==> config.mk <==
export PLATFORM = asap7
export DESIGN_NAME = corr_dump_fifo
export DESIGN_NICKNAME = d
export VERILOG_FILES = /design/src/rtl/corr_dump_fifo.sv
export SDC_FILE = /design/constraint.sdc
export NUM_CORES = 1
export LEC_CHECK = 0
export BUFFER_PORTS_ARGS = -buffer_cell BUFx3_ASAP7_75t_R
export CORE_MARGIN = 1.2
export CORE_UTILIZATION = 55
export CORNER = BC
export CTS_CLUSTER_DIAMETER = 10
export DETAILED_ROUTE_END_ITERATION = 12
export PLACE_DENSITY = 0.81
export SETUP_SLACK_MARGIN = 10.0
export SLEW_MARGIN = 25
export SYNTH_ARGS = -nofsm -noshare
export SYNTH_HDL_FRONTEND = slang
export SYNTH_SLANG_ARGS = --single-unit
==> constraint.sdc <==
# times in ps, capacitances in fF
create_clock -name clk -period 200 [get_ports clk]
set_clock_uncertainty 20 [all_clocks]
set_input_delay 10 -clock clk [delete_from_list [all_inputs] [get_ports clk]]
set_output_delay 10 -clock clk [all_outputs]
set_load 5 [all_outputs]
==> src/rtl/corr_dump_fifo.sv <==
// rtl/corr_dump_fifo.sv - dump-record capture pipeline and FWFT FIFO; optional power stages under CORR_POWER_EN
module corr_dump_fifo #(
  parameter int DEPTH = 8,
  parameter int CW    = 16,
  parameter int SEQ_W = 16
) (
  input  logic                      clk,
  input  logic                      rstn,
  input  logic                      dump,
  input  logic signed [CW-1:0]      i_early,
  input  logic signed [CW-1:0]      q_early,
  input  logic signed [CW-1:0]      i_prompt,
  input  logic signed [CW-1:0]      q_prompt,
  input  logic signed [CW-1:0]      i_late,
  input  logic signed [CW-1:0]      q_late,
  input  logic                      rd_ready,
  input  logic                      clr_ovf,
  output logic                      rd_valid,
  output logic [6*CW-1:0]           rd_corr,
  output logic [SEQ_W-1:0]          rd_seq,
`ifdef CORR_POWER_EN
  output logic [3*32-1:0]           rd_pow,
`endif
  output logic [$clog2(DEPTH):0]    count,
  output logic                      ovf,
  output logic [7:0]                drop_cnt
);

  localparam int AW = $clog2(DEPTH);
  localparam logic [AW:0] FULL_CNT = DEPTH[AW:0];

  // capture stage
  logic                   s0_valid;
  logic [SEQ_W-1:0]       s0_seq;
  logic signed [CW-1:0]   s0_c [6];
  logic [SEQ_W-1:0]       seq_cnt;

  // record presented to the FIFO write port
  logic                   w_valid;
  logic [SEQ_W-1:0]       w_seq;
  logic [6*CW-1:0]        w_corr;

  // FIFO state
  logic [SEQ_W-1:0]       mem_seq  [DEPTH];
  logic [6*CW-1:0]        mem_corr [DEPTH];
  logic [AW-1:0]          wr_ptr;
  logic [AW-1:0]          rd_ptr;
  logic                   full;
  logic                   pop;
  logic                   push;
  logic                   drop;

  // Latch the six accumulations and tag them with the running dump sequence number
  always_ff @(posedge clk) begin
    if (!rstn) begin
      s0_valid <= 1'b0;
      s0_seq   <= '0;
      seq_cnt  <= '0;
      for (int k = 0; k < 6; k++) s0_c[k] <= '0;
    end else begin
      s0_valid <= dump;
      if (dump) begin
        s0_seq  <= seq_cnt;
        seq_cnt <= seq_cnt + SEQ_W'(1);
        s0_c[0] <= i_early;
        s0_c[1] <= q_early;
        s0_c[2] <= i_prompt;
        s0_c[3] <= q_prompt;
        s0_c[4] <= i_late;
        s0_c[5] <= q_late;
      end
    end
  end

`ifdef CORR_POWER_EN
  logic                   s1_valid;
  logic [SEQ_W-1:0]       s1_seq;
  logic signed [CW-1:0]   s1_c  [6];
  logic [2*CW-1:0]        s1_sq [6];
  logic                   s2_valid;
  logic [SEQ_W-1:0]       s2_seq;
  logic [6*CW-1:0]        s2_corr;
  logic [31:0]            s2_pow [3];
  logic [3*32-1:0]        w_pow;
  logic [3*32-1:0]        mem_pow [DEPTH];

  // Square of a signed value; the result is never negative
  function automatic logic [2*CW-1:0] sq(input logic signed [CW-1:0] x);
    logic signed [2*CW-1:0] e;
    e = {{CW{x[CW-1]}}, x};
    return e * e;
  endfunction

  // Stage 1: six registered squares, with seq and raw values carried alongside
  always_ff @(posedge clk) begin
    if (!rstn) begin
      s1_valid <= 1'b0;
      s1_seq   <= '0;
      for (int k = 0; k < 6; k++) begin
        s1_c[k]  <= '0;
        s1_sq[k] <= '0;
      end
    end else begin
      s1_valid <= s0_valid;
      s1_seq   <= s0_seq;
      for (int k = 0; k < 6; k++) begin
        s1_c[k]  <= s0_c[k];
        s1_sq[k] <= sq(s0_c[k]);
      end
    end
  end

  // Stage 2: I^2+Q^2 per arm; max 2*2^30 so 32 bits never overflow
  always_ff @(posedge clk) begin
    if (!rstn) begin
      s2_valid <= 1'b0;
      s2_seq   <= '0;
      s2_corr  <= '0;
      for (int j = 0; j < 3; j++) s2_pow[j] <= '0;
    end else begin
      s2_valid <= s1_valid;
      s2_seq   <= s1_seq;
      s2_corr  <= {s1_c[0], s1_c[1], s1_c[2], s1_c[3], s1_c[4], s1_c[5]};
      for (int j = 0; j < 3; j++) s2_pow[j] <= 32'(s1_sq[2*j]) + 32'(s1_sq[2*j+1]);
    end
  end

  assign w_valid = s2_valid;
  assign w_seq   = s2_seq;
  assign w_corr  = s2_corr;
  assign w_pow   = {s2_pow[0], s2_pow[1], s2_pow[2]};
  assign rd_pow  = rd_valid ? mem_pow[rd_ptr] : '0;

  // Power words are stored alongside each record
  always_ff @(posedge clk) begin
    if (push) mem_pow[wr_ptr] <= w_pow;
  end
`else
  assign w_valid = s0_valid;
  assign w_seq   = s0_seq;
  assign w_corr  = {s0_c[0], s0_c[1], s0_c[2], s0_c[3], s0_c[4], s0_c[5]};
`endif

  assign rd_valid = (count != '0);
  assign full     = (count == FULL_CNT);
  assign pop      = rd_valid & rd_ready;
  // A pop in the same cycle frees the slot, so a full FIFO still accepts
  assign push     = w_valid & (~full | pop);
  assign drop     = w_valid & full & ~pop;

  assign rd_corr  = rd_valid ? mem_corr[rd_ptr] : '0;
  assign rd_seq   = rd_valid ? mem_seq[rd_ptr]  : '0;

  // Record storage; contents are only meaningful where count says so
  always_ff @(posedge clk) begin
    if (push) begin
      mem_seq[wr_ptr]  <= w_seq;
      mem_corr[wr_ptr] <= w_corr;
    end
  end

  // Pointers, occupancy and overflow bookkeeping
  always_ff @(posedge clk) begin
    if (!rstn) begin
      wr_ptr   <= '0;
      rd_ptr   <= '0;
      count    <= '0;
      ovf      <= 1'b0;
      drop_cnt <= 8'd0;
    end else begin
      if (push) wr_ptr <= wr_ptr + AW'(1);
      if (pop)  rd_ptr <= rd_ptr + AW'(1);
      case ({push, pop})
        2'b10:   count <= count + (AW+1)'(1);
        2'b01:   count <= count - (AW+1)'(1);
        default: count <= count;
      endcase
      if (clr_ovf) begin
        ovf      <= 1'b0;
        drop_cnt <= 8'd0;
      end else if (drop) begin
        ovf <= 1'b1;
        if (drop_cnt != 8'hFF) drop_cnt <= drop_cnt + 8'd1;
      end
    end
  end

endmodule

==> results of run 1 <==
## per-stage QoR
step	cell area, um^2	total power, W	worst slack [ps]	TNS [ps]	hold slack (ps)
after global placement	754	0.0166	-35.7	-17201	11.3
after detailed placement	754	0.0167	-35.8	-17732	11.4
final	844	0.0234	-133	-36162	6.87
after CTS	838	0.0231	-127	-32642	0.0470
after floorplan	727	0.0151	-16.8	-12802	-1.82
after global routing	844	0.0239	-139	-41268	2.32
## final cells by class
| class | count | area share |
|---|---|---|
| Multi-Input combinational cell | 3396 | 0.407 |
| Sequential cell | 1047 | 0.362 |
| Timing Repair Buffer | 1445 | 0.165 |
| Clock buffer | 85 | 0.0265 |
| Inverter | 488 | 0.0255 |
| Tap cell | 333 | 0.0115 |
| Clock inverter | 14 | 0.00276 |
## power by group
group          internal, W  switching (W)  total (W)
Combinational      0.00365        0.00342    0.00706
Clock              0.00321        0.00293    0.00614
Sequential         0.00932       0.000895     0.0102
Total               0.0162        0.00724     0.0234
## path summary, 6_finish.rpt
path | start | endpoint | slack, ps
hold / removal | i_early[15] | s0_c[0][15] | 7
setup / recovery | flop | rd_corr[37] | -133
setup reg to reg | count[2] | mem_corr[2][25] | -40
hold reg to reg | mem_corr[1][38] | mem_corr[1][38] | 16
## state kept, by name, summed over array words and instances (netlist names), 3 cells and up, named ones only
register / flops
count: 4
drop_cnt: 8
mem_corr: 768
mem_seq: 128
rd_ptr: 3
s0_c: 96
s0_seq: 16
seq_cnt: 16
wr_ptr: 3
## kinds of logic (layout without fill, tap and decap cells)
logic type,count (synthesis),count (layout),synth area share
flops,1047,1047,0.424
buf+inv,1135,2032,0.101
xor+xnor,3,3,0.000668
compound gates,1511,1511,0.240
simple gates,1881,1881,0.234
fa+ha+maj,1,1,0.000283
## cells in the final DEF (no fill, tap or decap), drive strengths merged
cell,n
NOR3,4
AO21,11
AOI221,1
OA221,1
OR2,3
AND5,1
OA22,1
INV,498
DFFHQN,1047
FA,1
OA21,241
AOI21,671
AOI211,1
NAND2,800
OR3,240
OR4,15
OR5,4
XNOR2,1
AND2,10
AO22,1
CKINVDC,4
NAND3,1
AO31,1
NOR2,8
AND4,225
BUF,1530
AND3,570
OAI21,15
OA211,567
XOR2,2
## worst max-delay path, stage by stage, from the launching register on
cell and delay (ps):
DFFHQNx3 54, BUFx12f 18, BUFx12f 20, BUFx12f 17, NAND2x1 7, OA211x2 28
OR3x1 23, AND3x1 16, BUFx3 18
## per-layer routing
layer | wire [um] | global-route usage | vias to the layer above
M5 | 448 | 0.0224 | 2
M4 | 2300 | 0.0247 | 415
M3 | 9070 | 0.297 | 4022
M2 | 6260 | 0.337 | 30300
M6 | 0 | 0 | 0
M1 | - | - | 20700
M7 | 0 | 0.000112 | -
## what timing repair did
item,CTS,global route
cloned,5,10
setup endpoints to repair,1033,1042
resized for setup,83,40
hold buffers,730,0
pin swaps,14,29
setup buffers,6,12
endpoints found under the hold margin,313,0
==> flow_summary.json, run 1 <==
{
  "syn_area_um2": 720,
  "violations": "setup timing",
  "synth_cell_type_count": 35,
  "post-route-util": 0.650,
  "maxSlewViolCount": 0,
  "die_h_um": 38.6,
  "cp-start-kind": "flop",
  "cts_tree": "done",
  "overflow": 0,
  "ys_top_cells_by_count": "DFFHQNx1, NAND2x1, AOI21x1",
  "grt_pass1_wl_mm": 27.3,
  "dp_hpwl_mm": 11.4,
  "start_util": 0.555,
  "drv_cap": 0,
  "drc_errors": 0,
  "synth_most_common_cell": "DFFHQNx1",
  "p_leak_nw": 628,
  "yosysWarnings": 1,
  "synth_cells": 5578,
  "yosysTopAreaCellShare": 0.424,
  "detail-route-antenna-nets": 0,
  "hp-class": "in2reg",
  "cp_max_fo": 14,
  "ys_top_cells_by_area": "DFFHQNx1, AOI21x1, NAND2x1",
  "syn_nets": 5680,
  "worstRegToRegCells": 8,
  "ys_ff_latch": 1047,
  "firstDrtPassIters": 7,
  "numPortBuffers": 226,
  "antenna_cells": 0,
  "synth_top_cell_by_area": "DFFHQNx1",
  "syn_area_per_cell_um2": 0.129,
  "grt_use_total": 0.141,
  "final_cells": 6808,
  "endpoint_kind": "output pin",
  "ios": 227,
  "setup_violations": 1020,
  "ys_seq_area_frac": 0.424,
  "grt_pass1_vias": 49800,
  "placedCellCount": 5946,
  "fin_nets": 6535,
  "fin_crit_sh": 1.67,
  "syn2layout_area_growth_pct": 17.2,
  "cts.path.max_buffers": 3,
  "powerDensity_mw_per_mm2": 27700,
  "gp_congestion": 0.576,
  "post_drt_wl_per_cell_um": 2.66,
  "multi_input_area_um2": 343,
  "setup_ws_ps": -133,
  "drive_gt1_frac": 0.372,
  "grt_max_degree": 76,
  "num_rows": 133,
  "clk_latency_ps": 84,
  "dr_total_vias": 55500,
  "crit_arrival_ps": 303,
  "async_reset_ff_frac": 0,
  "numCtsBuffers": 55,
  "rsz0062_at_grt": "yes",
  "final-seq-area_um2": 305,
  "core_area_mm2": 0.00130,
  "routed_wl_mm": 18.1,
  "fp.dieW_um": 38.6,
  "status": "finished with violations",
  "synth_ff_type": "DFFHQNx1",
  "finalHoldViolCount": 0,
  "worst_slew_pin_slew_ps": 144,
  "crit_type": "reg2out",
  "viasPerCell": 8.15,
  "irDropWorstVdd_uv": 13100,
  "root_buffer": "BUFx8",
  "drt_iter0_markers": 1305,
  "cts_max_level": 2,
  "clock_sink_count": 1047,
  "whs_path_depth": 9,
  "cp.required_ps": 170,
  "slew_headroom": 0.550,
  "clk_pin_slew_ps": 16,
  "period_needed_ps": 333,
  "nFillCells": 5802,
  "max_freq_mhz": 3000,
  "die-area_mm2": 0.00149
}
(Power assumes the default switching activity.)
==> run 2, diff against run 1 <==
--- a/config.mk
+++ b/config.mk
@@ -12,7 +12,7 @@
 export CTS_CLUSTER_DIAMETER = 10
 export DETAILED_ROUTE_END_ITERATION = 12
 export PLACE_DENSITY = 0.81
-export SETUP_SLACK_MARGIN = 10.0
+export SETUP_SLACK_MARGIN = 40.0
 export SLEW_MARGIN = 25
 export SYNTH_ARGS = -nofsm -noshare
 export SYNTH_HDL_FRONTEND = slang
==> run 2 against run 1 <==
The run still ends with setup timing unresolved. Global-route usage is essentially flat. Clock power barely moved. First-iteration DRC count is 1.8% higher. Flip-flop and latch count unchanged. Setup slack better by 2.8 ps. Critical endpoint is now rd_corr[38].
==> flow_summary.json, run 2 (synthesis gave the netlist of run 1 again) <==
{
  "status": "finished with violations",
  "violations": "setup timing",
  "max_freq_mhz": 3030,
  "clock_sink_count": 1047,
  "cp-start-kind": "flop",
  "routed_wl_mm": 18.1,
  "nFillCells": 5819,
  "p_leak_nw": 627,
  "grt_use_total": 0.141,
  "crit_type": "reg2out",
  "worstRegToRegCells": 8,
  "largest_registers": "mem_corr: 768 flops, mem_seq: 128 flops, s0_c: 96 flops",
  "drv_cap": 0,
  "worst_slew_pin_slew_ps": 142,
  "die_h_um": 38.6,
  "crit_arrival_ps": 300,
  "syn2layout_area_growth_pct": 17.1,
  "numCtsBuffers": 55,
  "overflow": 0,
  "drive_gt1_frac": 0.371,
  "period_needed_ps": 330,
  "hold_ws_ps": 5.63,
  "viasPerCell": 8.17,
  "powerDensity_mw_per_mm2": 27700,
  "slew_headroom": 0.555,
  "hp-class": "in2reg",
  "antenna_cells": 0,
  "ios": 227,
  "detail-route-antenna-nets": 0,
  "largest_reg_flops": 768,
  "fin_nets": 6531,
  "cp_max_fo": 22,
  "multi_input_area_um2": 343,
  "drc_errors": 0,
  "cts_max_level": 2,
  "core_area_mm2": 0.00130,
  "grt_pass1_vias": 49900,
  "drt_iter0_markers": 1329,
  "numPortBuffers": 226,
  "placedCellCount": 5946,
  "die-area_mm2": 0.00149,
  "final_common_cell": "DFFHQNx1",
  "rsz0062_at_grt": "yes",
  "firstDrtPassIters": 5,
  "final_cell_mix": "DFFHQNx1, NAND2x1, BUFx2",
  "gp_congestion": 0.576,
  "irDropWorstVdd_uv": 13400,
  "fp.dieW_um": 38.6,
  "start_util": 0.555,
  "cp.required_ps": 170,
  "top_register": "mem_corr",
  "root_buffer": "BUFx8",
  "final-seq-area_um2": 305,
  "endpoint_kind": "output pin",
  "post_drt_wl_per_cell_um": 2.66,
  "dp_slack_ps": -35.8,
  "clk_latency_ps": 87,
  "grt_pass1_wl_mm": 27.3,
  "maxSlewViolCount": 0,
  "fin_crit_sh": 1.65,
  "setup_violations": 1020,
  "whs_path_depth": 9,
  "clk_pin_slew_ps": 18,
  "num_rows": 133,
  "dr_total_vias": 55600,
  "cts.path.max_buffers": 3,
  "grt_max_degree": 76,
  "setup_ws_ps": -130,
  "dp_hpwl_mm": 11.4,
  "finalHoldViolCount": 0,
  "final_cells": 6804,
  "cts_tree": "done"
}
==> run 2: cell types whose count changed in the layout (fill, tap and decap cells not counted) <==
cell     change
BUFx4        +2
BUFx6f       -4
BUFx2        -2
BUFx3        +2
BUFx10       -1
BUFx12f      -1
AND3x2       -1
AND3x1       +1
==> run 2: metal layers <==
layer	up-vias	global-route usage	wire, um
M7	-	0.000186	2
M6	2	0.0000828	0
M5	2	0.0219	438
M4	398	0.0257	2370
M3	4193	0.298	9080
M2	30200	0.336	6230
M1	20700	-	-
==> run 2: through the flow <==
step | cell area (um^2) | power (W) | util | setup TNS, ps
after CTS | 838 | 0.0231 | 0.646 | -32642
final | 843 | 0.0234 | 0.650 | -36003
after global routing | 843 | 0.0238 | 0.650 | -41253
after detailed placement | 754 | 0.0167 | 0.582 | -17732
after floorplan | 727 | 0.0151 | - | -12802
after global placement | 754 | 0.0166 | 0.582 | -17201
==> run 2: worst paths after layout <==
check | slack, ps | start | end
hold reg to reg | 16 | mem_corr[1][38] | mem_corr[1][38]
setup reg to reg | -39 | count[2] | mem_corr[2][25]
hold / removal | 6 | i_early[15] | s0_c[0][15]
setup / recovery | -130 | flop | rd_corr[38]
==> run 2: power breakdown <==
group	total [W]	leakage, nW	internal (W)	switching [W]
combinational	0.00702	451	0.00361	0.00341
clock	0.00614	23.4	0.00321	0.00293
sequential	0.0102	153	0.00932	0.000893
==> run 2: final cells by class <==
type / count / share of cell area
Multi-Input combinational cell: 3396 / 0.407
Sequential cell: 1047 / 0.362
Timing Repair Buffer: 1441 / 0.164
Clock buffer: 85 / 0.0266
Inverter: 488 / 0.0256
Tap cell: 333 / 0.0115
Clock inverter: 14 / 0.00277
==> run 2: timing repair <==
item	in CTS	in global routing
endpoints found under the hold margin	313	0
gates cloned	5	10
hold buffers	728	0
gates resized for setup	83	25
pin swaps	14	27
endpoints found under the setup margin	1056	1120
setup buffers	6	10
==> run 2: critical path: stages, from the launching register on <==
cell and delay (ps):
DFFHQNx3 54, BUFx12f 18, BUFx12f 19, BUFx12f 15, NAND2x1 9, OA211x2 28, OR3x1 22, AND3x1 13
BUFx3 16
